File: config.mk
export PLATFORM = ihp-sg13g2
export DESIGN_NAME = frame_gather
export DESIGN_NICKNAME = d
export VERILOG_FILES = /design/src/rtl/frame_gather_pkg.sv /design/src/rtl/frame_gather_sample_bank.sv /design/src/rtl/frame_gather.sv
export SDC_FILE = /design/constraint.sdc
export NUM_CORES = 1
export LEC_CHECK = 0
export ABC_CLOCK_PERIOD_IN_PS = 1900
export BUFFER_PORTS_ARGS = -buffer_cell sg13g2_buf_2
export CAP_MARGIN = 20
export CORE_MARGIN = 20
export CORE_UTILIZATION = 35
export CTS_CLUSTER_SIZE = 4
export DETAILED_ROUTE_END_ITERATION = 6
export PLACE_DENSITY_LB_ADDON = 0.1
export SLEW_MARGIN = 10
export SYNTH_ARGS = -nofsm -noshare
export SYNTH_HDL_FRONTEND = slang
export SYNTH_SLANG_ARGS = --single-unit
File: constraint.sdc
create_clock -name clk -period 1.9 [get_ports clk]
set_input_delay 0.38 -clock clk [delete_from_list [all_inputs] [get_ports clk]]
set_output_delay 0.38 -clock clk [all_outputs]
set_load 0.02 [all_outputs]
File: src/rtl/frame_gather_pkg.sv
// Shared types and sizing for the frame_gather de-interleaving ping-pong buffer.
// A batch arrives as BEATS beats of LANES words and leaves one sample at a time.
package frame_gather_pkg;

    localparam int unsigned WORDSIZE   = 16;
    localparam int unsigned NUMSAMPLES = 32;
    localparam int unsigned LANES      = 4;
    localparam int unsigned BEATS      = NUMSAMPLES / LANES;
    localparam int unsigned IDX_W      = $clog2(NUMSAMPLES);
    localparam int unsigned BEAT_W     = $clog2(BEATS);

    typedef logic [WORDSIZE-1:0] sample_t;
    typedef logic [IDX_W-1:0]    idx_t;
    typedef logic [BEAT_W-1:0]   beat_t;
    typedef logic                bank_sel_t;

    // Beat k carries samples k, k+BEATS, k+2*BEATS, k+3*BEATS on lanes 0..3.
    function automatic idx_t lane_idx(input beat_t beat, input int unsigned lane);
        return idx_t'(lane * BEATS) + idx_t'(beat);
    endfunction

endpackage

File: src/rtl/frame_gather_sample_bank.sv
// One NUMSAMPLES-deep sample bank: strided 4-word write per beat, combinational read.
// Contents are intentionally not reset; the owner's full flag says when they are meaningful.
module frame_gather_sample_bank
    import frame_gather_pkg::*;
(
    input  logic                   clk,
    input  logic                   wr_en,
    input  beat_t                  wr_beat,
    input  sample_t [LANES-1:0]    wr_data,
    input  idx_t                   rd_idx,
    output sample_t                rd_data
);

    sample_t mem_q [NUMSAMPLES];
    sample_t mem_d [NUMSAMPLES];

    always_comb begin
        mem_d = mem_q;
        if (wr_en) begin
            for (int unsigned j = 0; j < LANES; j++) begin
                mem_d[lane_idx(wr_beat, j)] = wr_data[j];
            end
        end
    end

    always_ff @(posedge clk) begin
        mem_q <= mem_d;
    end

    assign rd_data = mem_q[rd_idx];

endmodule

File: src/rtl/frame_gather.sv
// Collects 4-word beats into natural sample order in two ping-pong banks and
// streams each completed batch out one sample per cycle with valid/ready.
module frame_gather
    import frame_gather_pkg::*;
(
    input  logic                clk,
    input  logic                rst_n,
    input  logic                in_valid,
    output logic                in_ready,
    input  logic [WORDSIZE-1:0] in_data0,
    input  logic [WORDSIZE-1:0] in_data1,
    input  logic [WORDSIZE-1:0] in_data2,
    input  logic [WORDSIZE-1:0] in_data3,
    output logic                out_valid,
    input  logic                out_ready,
    output logic [WORDSIZE-1:0] out_data,
    output logic                out_last,
    output logic                error
);

    logic [1:0] full_q, full_d;
    bank_sel_t  wr_bank_q, wr_bank_d;
    bank_sel_t  rd_bank_q, rd_bank_d;
    beat_t      wr_beat_q, wr_beat_d;
    idx_t       rd_idx_q, rd_idx_d;
    logic       error_q, error_d;

    logic       accept;
    logic       drain;
    logic       fill_done;
    logic       drain_done;
    logic [1:0] bank_we;

    sample_t [LANES-1:0] lane_data;
    sample_t             bank_rd [2];

    assign lane_data = {in_data3, in_data2, in_data1, in_data0};

    for (genvar g = 0; g < 2; g++) begin : g_bank
        frame_gather_sample_bank u_bank (
            .clk     (clk),
            .wr_en   (bank_we[g]),
            .wr_beat (wr_beat_q),
            .wr_data (lane_data),
            .rd_idx  (rd_idx_q),
            .rd_data (bank_rd[g])
        );
    end

    always_comb begin
        in_ready   = !full_q[wr_bank_q];
        out_valid  = full_q[rd_bank_q];
        accept     = in_valid && in_ready;
        drain      = out_valid && out_ready;
        fill_done  = accept && (wr_beat_q == beat_t'(BEATS - 1));
        drain_done = drain && (rd_idx_q == idx_t'(NUMSAMPLES - 1));
        out_data   = out_valid ? bank_rd[rd_bank_q] : '0;
        out_last   = out_valid && (rd_idx_q == idx_t'(NUMSAMPLES - 1));
        error      = error_q;

        bank_we            = '0;
        bank_we[wr_bank_q] = accept;
    end

    // Fill and drain always target different banks, so both flag updates can land together.
    always_comb begin
        full_d    = full_q;
        wr_bank_d = wr_bank_q;
        rd_bank_d = rd_bank_q;
        wr_beat_d = wr_beat_q;
        rd_idx_d  = rd_idx_q;
        error_d   = error_q;

        if (accept) begin
            if (fill_done) begin
                wr_beat_d         = '0;
                full_d[wr_bank_q] = 1'b1;
                wr_bank_d         = !wr_bank_q;
            end else begin
                wr_beat_d = wr_beat_q + 1'b1;
            end
        end

        if (drain) begin
            if (drain_done) begin
                rd_idx_d          = '0;
                full_d[rd_bank_q] = 1'b0;
                rd_bank_d         = !rd_bank_q;
            end else begin
                rd_idx_d = rd_idx_q + 1'b1;
            end
        end

        if (in_valid && !in_ready) begin
            error_d = 1'b1;
        end
    end

    always_ff @(posedge clk or negedge rst_n) begin
        if (!rst_n) begin
            full_q    <= '0;
            wr_bank_q <= 1'b0;
            rd_bank_q <= 1'b0;
            wr_beat_q <= '0;
            rd_idx_q  <= '0;
            error_q   <= 1'b0;
        end else begin
            full_q    <= full_d;
            wr_bank_q <= wr_bank_d;
            rd_bank_q <= rd_bank_d;
            wr_beat_q <= wr_beat_d;
            rd_idx_q  <= rd_idx_d;
            error_q   <= error_d;
        end
    end

endmodule

File: ihp-sg13g2_excerpts/config.mk
# Some lines of ihp-sg13g2/config.mk
# The design's config.mk overrides what is set with ?=.
export DONT_USE_CELLS += \
sg13g2_lgcp_1 \
sg13g2_sighold \
sg13g2_slgcp_1 \
sg13g2_dfrbp_2
export IO_PLACER_V ?= Metal2
export IO_PLACER_H ?= Metal3
export MIN_ROUTING_LAYER    ?= Metal2
export MAX_ROUTING_LAYER    ?= Metal5
File: ihp-sg13g2_excerpts/tech.lef
# Some lines of ihp-sg13g2/lef/sg13g2_tech.lef
LAYER Metal1
  TYPE ROUTING ;
  DIRECTION HORIZONTAL ;
  PITCH 0.42 ;
  WIDTH 0.16 ;
END Metal1
LAYER Metal2
  TYPE ROUTING ;
  DIRECTION VERTICAL ;
  PITCH 0.48 ;
  WIDTH 0.20 ;
END Metal2
LAYER Metal3
  TYPE ROUTING ;
  DIRECTION HORIZONTAL ;
  PITCH 0.42 ;
  WIDTH 0.20 ;
END Metal3
LAYER Metal4
  TYPE ROUTING ;
  DIRECTION VERTICAL ;
  PITCH 0.48 ;
  WIDTH 0.20 ;
END Metal4
LAYER Metal5
  TYPE ROUTING ;
  DIRECTION HORIZONTAL ;
  PITCH 0.42 ;
  WIDTH 0.20 ;
END Metal5
# Some lines of ihp-sg13g2/lef/sg13g2_stdcell.lef
SITE CoreSite
  CLASS CORE ;
  SIZE 0.48 BY 3.78 ;
END CoreSite
File: ihp-sg13g2_excerpts/setRC.tcl
# Some lines of ihp-sg13g2/setRC.tcl
# kohm/um and pF/um, for estimates until the routed wires are extracted.
set_layer_rc -layer Metal2 -resistance 2.53519E-03 -capacitance 1.69121E-04
set_layer_rc -layer Metal3 -resistance 1.54329E-03 -capacitance 1.82832E-04
set_layer_rc -layer Metal4 -resistance 6.31424E-04 -capacitance 1.66454E-04
set_layer_rc -layer Metal5 -resistance 6.84051E-04 -capacitance 8.57431E-05
set_wire_rc -signal -resistance 2.07259E-03 -capacitance 1.73072E-04
set_wire_rc -clock -resistance 2.48603E-03 -capacitance 1.44812E-04
File: ihp-sg13g2_excerpts/cells.lib
/* An excerpt, not the whole library; the values are those that the flow read. Cells: for some kinds
   of gate, the type with the most total area after synthesis. Some cells of the worst setup path
   after synthesis are included. Delay tables are given for some arcs of that path, cut to the rows
   and columns near its slews and loads. Of an arc's conditions, only those that set its delay on
   the path are kept. The other tables are samples, cut to their first index points. Everything else
   is left out. */
/* ihp-sg13g2/lib/sg13g2_stdcell_typ_1p20V_25C.lib */
library (sg13g2_stdcell_typ_1p20V_25C) {
  delay_model : table_lookup;
  capacitive_load_unit (1,pf);
  leakage_power_unit : "1pW";
  time_unit : "1ns";
  voltage_unit : "1V";
  input_threshold_pct_fall : 50;
  input_threshold_pct_rise : 50;
  nom_temperature : 25;
  nom_voltage : 1.2;
  output_threshold_pct_fall : 50;
  output_threshold_pct_rise : 50;
  slew_lower_threshold_pct_fall : 20;
  slew_lower_threshold_pct_rise : 20;
  slew_upper_threshold_pct_fall : 80;
  slew_upper_threshold_pct_rise : 80;
  operating_conditions (sg13g2_stdcell_typ_1p20V_25C) {
    process : 1;
    temperature : 25;
    voltage : 1.2;
  }
  power_lut_template (POWER_7x7ds1) {
    variable_1 : input_transition_time;
    variable_2 : total_output_net_capacitance;
  }
  lu_table_template (TIMING_DELAY_7x7ds1) {
    variable_1 : input_net_transition;
    variable_2 : total_output_net_capacitance;
  }
  power_lut_template (passive_POWER_7x1ds1) {
    variable_1 : input_transition_time;
  }
  cell (sg13g2_a22oi_1) {
    area : 10.8486;
    pin (Y) {
      direction : "output";
      function : "!((A1*A2)+(B1*B2))";
      timing () {
        related_pin : "A2";
        timing_sense : negative_unate;
        timing_type : combinational;
        when : "(A1 * B1)";
        cell_rise (TIMING_DELAY_7x7ds1) {
          index_1 ("0.0186, 0.0966, 0.174");
          index_2 ("0.001, 0.0234");
          values ( \
            "0.0613914, 0.19217", \
            "0.0914372, 0.225951", \
            "0.110246, 0.254308" \
          );
        }
      }
    }
    pin (A1) {
      direction : "input";
      capacitance : 0.00310361;
    }
    pin (A2) {
      direction : "input";
      capacitance : 0.00309569;
    }
    pin (B1) {
      direction : "input";
      capacitance : 0.00303787;
    }
    pin (B2) {
      direction : "input";
      capacitance : 0.00301539;
    }
  }
  cell (sg13g2_buf_16) {
    area : 45.36;
    pin (X) {
      direction : "output";
      function : "A";
      timing () {
        related_pin : "A";
        timing_sense : positive_unate;
        timing_type : combinational;
        cell_rise (TIMING_DELAY_7x7ds1) {
          index_1 ("0.0186, 0.0966");
          index_2 ("0.001, 0.3744");
          values ( \
            "0.0559696, 0.129942", \
            "0.09361, 0.168776" \
          );
        }
      }
    }
    pin (A) {
      direction : "input";
      capacitance : 0.0170499;
    }
  }
  cell (sg13g2_buf_8) {
    area : 23.5872;
    cell_leakage_power : 692.69;
    pin (X) {
      direction : "output";
      function : "A";
    }
    pin (A) {
      direction : "input";
      capacitance : 0.00856578;
    }
  }
  cell (sg13g2_dfrbpq_1) {
    area : 48.9888;
    cell_leakage_power : 510.516;
    pin (Q) {
      direction : "output";
      function : "IQ";
      timing () {
        related_pin : "CLK";
        timing_sense : non_unate;
        timing_type : rising_edge;
        cell_rise (TIMING_DELAY_7x7ds1) {
          index_1 ("0.0186, 0.0966");
          index_2 ("0.001, 0.0234, 0.039");
          values ( \
            "0.156312, 0.221556, 0.264872", \
            "0.193883, 0.259702, 0.303134" \
          );
        }
      }
    }
    pin (CLK) {
      direction : "input";
      capacitance : 0.00276968;
      internal_power () {
        rise_power (passive_POWER_7x1ds1) {
          index_1 ("0.0186, 0.0966");
          values ( \
            "0.0110468, 0.0106605" \
          );
        }
      }
    }
    pin (D) {
      direction : "input";
      capacitance : 0.00141962;
    }
    pin (RESET_B) {
      direction : "input";
      capacitance : 0.00508666;
    }
    ff (IQ,IQN) {
      clear : "RESET_B'";
      clocked_on : "CLK";
      next_state : "D";
    }
  }
  cell (sg13g2_mux2_1) {
    area : 18.144;
    cell_leakage_power : 246.339;
    pin (X) {
      direction : "output";
      function : "(!S*A0)+(S*A1)";
      internal_power () {
        related_pin : "S";
        rise_power (POWER_7x7ds1) {
          index_1 ("0.0186, 0.0966");
          index_2 ("0.001, 0.0234, 0.039");
          values ( \
            "0.00907677, 0.00945737, 0.00948487", \
            "0.00898543, 0.00934673, 0.00940513" \
          );
        }
      }
    }
    pin (A0) {
      direction : "input";
      capacitance : 0.00278055;
    }
    pin (A1) {
      direction : "input";
      capacitance : 0.00288461;
    }
    pin (S) {
      direction : "input";
      capacitance : 0.00505031;
    }
  }
  cell (sg13g2_mux4_1) {
    area : 38.1024;
    pin (X) {
      direction : "output";
      function : "(A0*(!S0*!S1))+(A1*(S0*!S1))+(A2*(!S0*S1))+(A3*(S0*S1))";
      timing () {
        related_pin : "A3";
        timing_sense : positive_unate;
        timing_type : combinational;
        cell_fall (TIMING_DELAY_7x7ds1) {
          index_1 ("0.0186, 0.0966, 0.174");
          index_2 ("0.001, 0.0234");
          values ( \
            "0.171646, 0.252591", \
            "0.202228, 0.283032", \
            "0.227146, 0.308496" \
          );
        }
      }
      timing () {
        related_pin : "S0";
        timing_sense : negative_unate;
        timing_type : combinational;
        when : "(A2 * !A3 * S1)";
        cell_fall (TIMING_DELAY_7x7ds1) {
          index_1 ("0.0966, 0.174, 0.3294");
          index_2 ("0.001, 0.0234, 0.039");
          values ( \
            "0.234428, 0.315231, 0.355565", \
            "0.259685, 0.3404, 0.380296", \
            "0.296848, 0.377372, 0.417106" \
          );
        }
      }
    }
    pin (A0) {
      direction : "input";
      capacitance : 0.0027824;
    }
    pin (A1) {
      direction : "input";
      capacitance : 0.00275974;
    }
    pin (A2) {
      direction : "input";
      capacitance : 0.00278105;
    }
    pin (A3) {
      direction : "input";
      capacitance : 0.00284281;
    }
    pin (S0) {
      direction : "input";
      capacitance : 0.00824878;
    }
    pin (S1) {
      direction : "input";
      capacitance : 0.00501805;
    }
  }
  cell (sg13g2_nand2_1) {
    area : 7.2576;
    pin (Y) {
      direction : "output";
      function : "!(A*B)";
      timing () {
        related_pin : "B";
        timing_sense : negative_unate;
        timing_type : combinational;
        cell_fall (TIMING_DELAY_7x7ds1) {
          index_1 ("0.0186, 0.0966, 0.174");
          index_2 ("0.001, 0.0234");
          values ( \
            "0.0350609, 0.128175", \
            "0.0596944, 0.16506", \
            "0.0739712, 0.196359" \
          );
        }
      }
    }
    pin (A) {
      direction : "input";
      capacitance : 0.00288593;
    }
    pin (B) {
      direction : "input";
      capacitance : 0.00297812;
    }
  }
}
; Word level (Yosys, flattened, before mapping)
; Index checks and enable logic that the tools add are counted.
[totals]
ff_bits = 1037
elab_cells = 158
output_inout_bits = 20
inputBits = 68
[op_classes]
n_addsub = 5
n_mux = 40
n_bitwise = 10
reduce_logical = 17
n_eq_ne = 2
n_lt_le_gt_ge = 14
[op_table]
columns = op, n
row1 = $bwmux 512, 8
row2 = $demux 16 s5, 4
row3 = $mux 16, 12
row4 = $bmux 16 s5, 2
row5 = $ge 6x6->1 const B, 5
row6 = $lt 6x1->1 const B, 4
row7 = $not 5->6, 4
row8 = $logic_and 1x1->1, 12
row9 = $mux 2, 4
row10 = $mux 1, 6
row11 = $not 3->6, 1
row12 = $add 4x3->5 const A, 1
row13 = $add 4x4->5 const A, 1
row14 = $add 5x1->5 const B, 1
row15 = $add 5x3->5 const A, 1
row16 = $eq 5x5->1 const B, 1
row17 = $mux 5, 1
row18 = $and 2x2->2, 2
row19 = $lt 1x2->1 const B, 2
row20 = $reduce_and 2->1, 2
row21 = $add 3x1->3 const B, 1
row22 = $eq 3x3->1 const B, 1
row23 = $logic_not 1->1, 3
row24 = $mux 3, 1
row25 = other kinds (6), 8

; Longest topological paths before layout
[depth]
ltp_word = 10
depth_mapped = 10
mapped_depth_nobuf = 6

; Modules after synthesis
; From an unflattened synthesis, not the netlist that was laid out.
[hier_totals]
cells_unflattened = 3799
area_unflattened_um2 = 92019.1
[modules_own_cells]
columns = module, seq_area_each_um2, n_inst, cells_each, area_each_um2
row1 = frame_gather_sample_bank, 25082.3, 2, 1842, 45207.6
row2 = frame_gather, 636.9, 1, 115, 1603.9

; Worst setup path before layout
; Ideal clock, no wire load.
[synth_timing]
kind = flip-flop to output port
from = register rd_idx_q[0]
to = output out_data[1]
setup_slack_ps = 291
stages_incl_launch_ff = 9
path_buffers = 4
arrival_ps = 1229
required_ps = 1520
path_cell_list = dfrbpq_1 buf_8 buf_16 buf_8 buf_4 mux4_1 mux4_1 a22oi_1 nand2_1
[synth_via]
elab_chain_cells = 8
elab_cells_between_ends = 11
classes_between = 10 x mux / 1 x bitwise
[synth_lines]
columns = element, line_no
row1 = from (decl), frame_gather.sv:25  ; idx_t rd_idx_q, rd_idx_d;
row2 = from (signal assigned), frame_gather.sv:112  ; rd_idx_q <= rd_idx_d;
row3 = $not 5->6 (not written as such) (*), frame_gather_sample_bank.sv:30  ; assign rd_data = mem_q[rd_idx];
row4 = $bmux 16 s5, frame_gather_sample_bank.sv:30
row5 = $mux 16 (not written as such) (2 in series), frame_gather_sample_bank.sv:30
row6 = $mux 16 (not written as such) (*) (3 in series), frame_gather.sv:57  ; out_data = out_valid ? bank_rd[rd_bank_q] : '0;
row7 = $mux 16 (*), frame_gather.sv:57
row8 = to (decl), frame_gather.sv:16  ; output logic [WORDSIZE-1:0] out_data,
; Every way passes the cells marked *; elsewhere a longest branch is shown, timed or not. The select of a mux whose other input is x is not followed.

; Worst setup path in the final report
[layout_timing]
from = register rd_idx_q[0]
to = output out_data[2]
; The elaborated chain is that of the path after synthesis.

; Use of the excerpt's cells after synthesis
[synth_cells_by_type]
columns = cell, n, area_um2
row1 = dfrbpq_1, 1037, 50801.4
row2 = mux2_1, 1039, 18851.6
row3 = mux4_1, 304, 11583.1
row4 = buf_8, 80, 1887.0
row5 = buf_16, 30, 1360.8
row6 = a22oi_1, 23, 249.5
row7 = nand2_1, 20, 145.2
row8 = other types (27), 388, 3694.1
row9 = all cells, 2921, 88572.7

; Cell delays on the worst setup path before layout
; Ideal clock, no wire load.
[synth_launch]
kind = flip-flop to output port
launch_clock_arrival_ns = 0.0000
[synth_path_arcs]
columns = cell, pins, edges, in_slew_ns, fanout, load_pF, cell_delay_ns
row1 = dfrbpq_1, CLK -> Q, rise -> rise, 0.0000, 1, 0.0087, 0.1698
row2 = buf_8, A -> X, rise -> rise, 0.0467, 2, 0.0260, 0.0794
row3 = buf_16, A -> X, rise -> rise, 0.0277, 8, 0.0671, 0.0735
row4 = buf_8, A -> X, rise -> rise, 0.0309, 9, 0.0694, 0.0887
row5 = buf_4, A -> X, rise -> rise, 0.0479, 10, 0.0983, 0.1659
row6 = mux4_1, S0 -> X, rise -> fall, 0.1118, 1, 0.0028, 0.2459
row7 = mux4_1, A3 -> X, fall -> fall, 0.0384, 1, 0.0030, 0.1868
row8 = a22oi_1, A2 -> Y, fall -> rise, 0.0413, 1, 0.0031, 0.0825
row9 = nand2_1, B -> Y, rise -> fall, 0.0690, 1, 0.0200, 0.1367
[synth_path_end]
arrival_ns = 1.2291
required_ns = 1.5200
setup_slack_ns = 0.2909

==> flow_summary_export.csv <==
group,metric,value,unit
setup_path,endpoint_kind,"primary output",
sta,slew_viol_final,0,
grt,metal3_usage,0.140,
finish,area_delta_synth_final,30.2,%
die,fp-row-count,132,
die,die_x,543,um
setup_path,crit_type,"flop to primary output",
status,violations,"max-fanout violations, negative setup slack",
logic_synthesis,synth_flop_cell,"dfrbpq_1",
grt,grtUsagemetal4,0,
setup_path,crit_path_start_kind,"flop",
finish,multi_input_area,32300,um^2
grt,first_global_vias,30700,
hold_path,hold_class,"primary input to flop",
clocking,cts_max_level,6,
grt,grt_util_metal2,0.173,
sta,tightestPinTransition,0.261,ns
logic_synthesis,synthesis.area,88600,um^2
die,core_area,251000,um^2
route,vias,26700,
grt,grt_antenna_before_repair,6,
die,floorplan.die_area,295000,um^2
setup_path,r2r.worst_path.cells,7,
grt,grt_overflow,0,
clocking,clockBufferDepth,4,
logic_synthesis,synth-seq-area-share,0.574,
placement,io_buffer_count,87,
sta,clock-skew-final,0.0140,ns
setup_path,crit_required,1.52,ns
route,drt_pass1_iterations,4,
grt,grt_max_degree,17,
sta,setup_slack,-0.398,ns
sta,fin_crit,2.30,ns
die,initial_core_util,0.353,
route,drt_iter0_markers,690,
sta,fmax,435,MHz
grt,grt-busiest-layer,"Metal2",
sta,rsz0062_at_grt,"yes",
pwr,power,0.109,W
grt,grt_pass1_wl,258,mm
finish,antenna_cells,0,
job,maxCapViolations,0,
route,drc,0,
die,die_y,543,um
logic_synthesis,ys_seq_elements,1037,
hold_path,hold_depth,2,
pwr,p_per_area,946,nW/um^2
setup_path,path_max_fanout,8,
placement,dpl.hpwl,127,mm
die,ios,88,
logic_synthesis,yosysUniqueCellTypes,34,
sta,finalHoldViolations,0,
pwr,vdd_ir_drop_max,0.0150,V
finish,fillCellCount,13600,
sta,slew_headroom,0.896,
logic_synthesis,synth_top_area_cell,"dfrbpq_1",
placement,place_ws,-0.145,ns
logic_synthesis,yosys.area.top_type_share,0.574,
placement,place.gp.congestion,0.468,
logic_synthesis,yosys-top-cells-area,"dfrbpq_1 57%, mux2_1 21%, mux4_1 13%",
logic_synthesis,synth_warnings,1,
sta,fin_crit_sh,1.21,
finish,nNetsFinal,4641,
clocking,clk_pin_slew_worst_paths,0.02,ns
clocking,cts_tree,"done",
route,ant_nets,0,
route,viasPerCell,5.81,
sta,setup_viol,16,
clocking,hold_buffers,0,
finish,drive_gt1_frac,0.172,
finish,register_area,50800,um^2
clocking,insertion_delay,0.43,ns
status,status,"complete, but fails checks",
route,postRouteWirelength,178,mm
logic_synthesis,syn_inst,2921,
grt,grt_util_all_layers,0.0775,
route,wire_per_inst,38.7,um
sta,drv_fanout,1,
logic_synthesis,avgSynthCellArea,30.3,um^2
pwr,leakagePower,9530,nW
clocking,cts.sink_count,1037,
setup_path,crit_arrival,1.92,ns
die,nWellTaps,0,
clocking,numCtsBuffers,341,
clocking,root_buffer,"buf_16",
[worst paths after layout]
| path | startpoint | to | slack, ns |
|---|---|---|---|
| min in group asynchronous | rst_n | rd_idx_q[1]$_DFFE_PN0P_ | 0.25 |
| max in group asynchronous | rst_n | wr_beat_q[0]$_DFFE_PN0P_ | 1.39 |
| worst max-delay path | rd_idx_q[0]$_DFFE_PN0P_ | out_data[2] | -0.40 |
| worst max register to register | full_q[1]$_DFF_PN0_ | g_bank[1].u_bank.mem_q[487]$_DFFE_PP_ | 0.31 |
| worst min register to register | error$_DFFE_PN0P_ | error$_DFFE_PN0P_ | 0.28 |
| worst min-delay path | in_data3[9] | g_bank[0].u_bank.mem_q[121]$_DFFE_PP_ | 0.15 |
[layer usage]
| layer | share of wire | vias up | wire (um) |
|---|---|---|---|
| Metal1 | - | 14400 | - |
| Metal2 | 0.51 | 12200 | 90300 |
| Metal3 | 0.49 | 89 | 86700 |
| Metal4 | 0.0035 | 10 | 622 |
| Metal5 | 0.00040 | - | 71 |
[repair_timing]
item / CTS / global route
resized for setup: 43 / 17
endpoints found under the hold margin: 0 / 0
endpoints found under the setup margin: 17 / 17
cloned: 0 / 0
pin swaps: 25 / 16
setup buffers: 9 / 5
[report_power, final]
group,total (W),internal [W],switching (W)
clock,0.0365,0.0269,0.00956
sequential,0.0468,0.0434,0.00341
combinational,0.0259,0.0168,0.00906
[per-stage QoR]
| step | TNS (ns) | cell area [um^2] | cells | hold WS (ns) | utilization |
|---|---|---|---|---|---|
| 2_1_floorplan | 0 | 96000 | 3944 | 0.298 | - |
| 3_5_place_dp | -1.21 | 98600 | 4217 | 0.275 | 0.393 |
| 6_report | -5.62 | 115000 | 4585 | 0.150 | 0.460 |
| 3_3_place_gp | -1.46 | 98600 | 4217 | 0.271 | 0.393 |
| 4_1_cts | -8.81 | 115000 | 4580 | 0.00721 | 0.459 |
| 5_1_grt | -9.87 | 115000 | 4585 | 0.0101 | 0.460 |
[area by class of cell]
| cell class | instances | share of cell area |
|---|---|---|
| tie | 1024 | 0.0644 |
| timing repair buffer | 637 | 0.0759 |
| clock inverter | 2 | 0.000110 |
| sequential | 1037 | 0.441 |
| inverter | 6 | 0.000299 |
| multi-input combinational | 1526 | 0.280 |
| clock buffer | 353 | 0.139 |
[kinds of logic (layout without fill, tap and decap cells)]
| logic type | count (synthesis) | in the layout | synth area share |
|---|---|---|---|
| multiplexers | 1343 | 1343 | 0.344 |
| flip-flops | 1037 | 1037 | 0.574 |
| buffers and inverters | 357 | 998 | 0.0626 |
| AND/OR/NAND/NOR | 112 | 112 | 0.0115 |
| AO/OA/AOI/OAI | 62 | 62 | 0.00710 |
| XOR/XNOR | 9 | 9 | 0.00147 |
| other | 1 | 1024 | 0.0000819 |
[placed cells by master (no fill, tap or decap), types with 3 or more instances in the layout]
| master | count |
|---|---|
| buf_2 | 150 |
| xnor2_1 | 7 |
| buf_16 | 376 |
| nand3_1 | 11 |
| dfrbpq_1 | 1034 |
| mux4_1 | 304 |
| nor3_2 | 5 |
| nor3_1 | 4 |
| and2_1 | 4 |
| nand2_2 | 13 |
| dfrbpq_2 | 3 |
| o21ai_1 | 24 |
| a21o_1 | 4 |
| nand2b_1 | 16 |
| mux2_1 | 1039 |
| nand2_1 | 9 |
| nor2_2 | 9 |
| inv_1 | 6 |
| a21oi_1 | 7 |
| buf_8 | 148 |
| nor2_1 | 22 |
| buf_4 | 77 |
| nor2b_1 | 10 |
| buf_1 | 239 |
| tiehi | 1024 |
| a22oi_1 | 23 |
[worst max-delay path: stages, from the launching register on]
cell and delay [ns]:
dfrbpq_2 0.21, buf_16 0.10, buf_16 0.09, mux4_1 0.22, mux4_1 0.26, o21ai_1 0.19
a21o_1 0.15, nand3_1 0.11, buf_2 0.14
[flip-flops by register name, summed over array words and instances (netlist names)]
register	cells
g_bank.u_bank.mem_q	1024
rd_idx_q	5
wr_beat_q	3
full_q	2
error	1
rd_bank_q	1
wr_bank_q	1
[cells in the mapped netlist (7+ instances only)]
cell	count
mux2_1	1039
buf_16	30
nand3_1	11
nand2b_1	16
buf_2	41
dfrbpq_1	1037
buf_8	80
nor2_1	23
buf_1	139
a22oi_1	23
mux4_1	304
nor2_2	8
a21oi_1	9
nand2_1	20
o21ai_1	24
buf_4	61
xnor2_1	7
nor2b_1	11
Power figures use the tool's default switching activity.
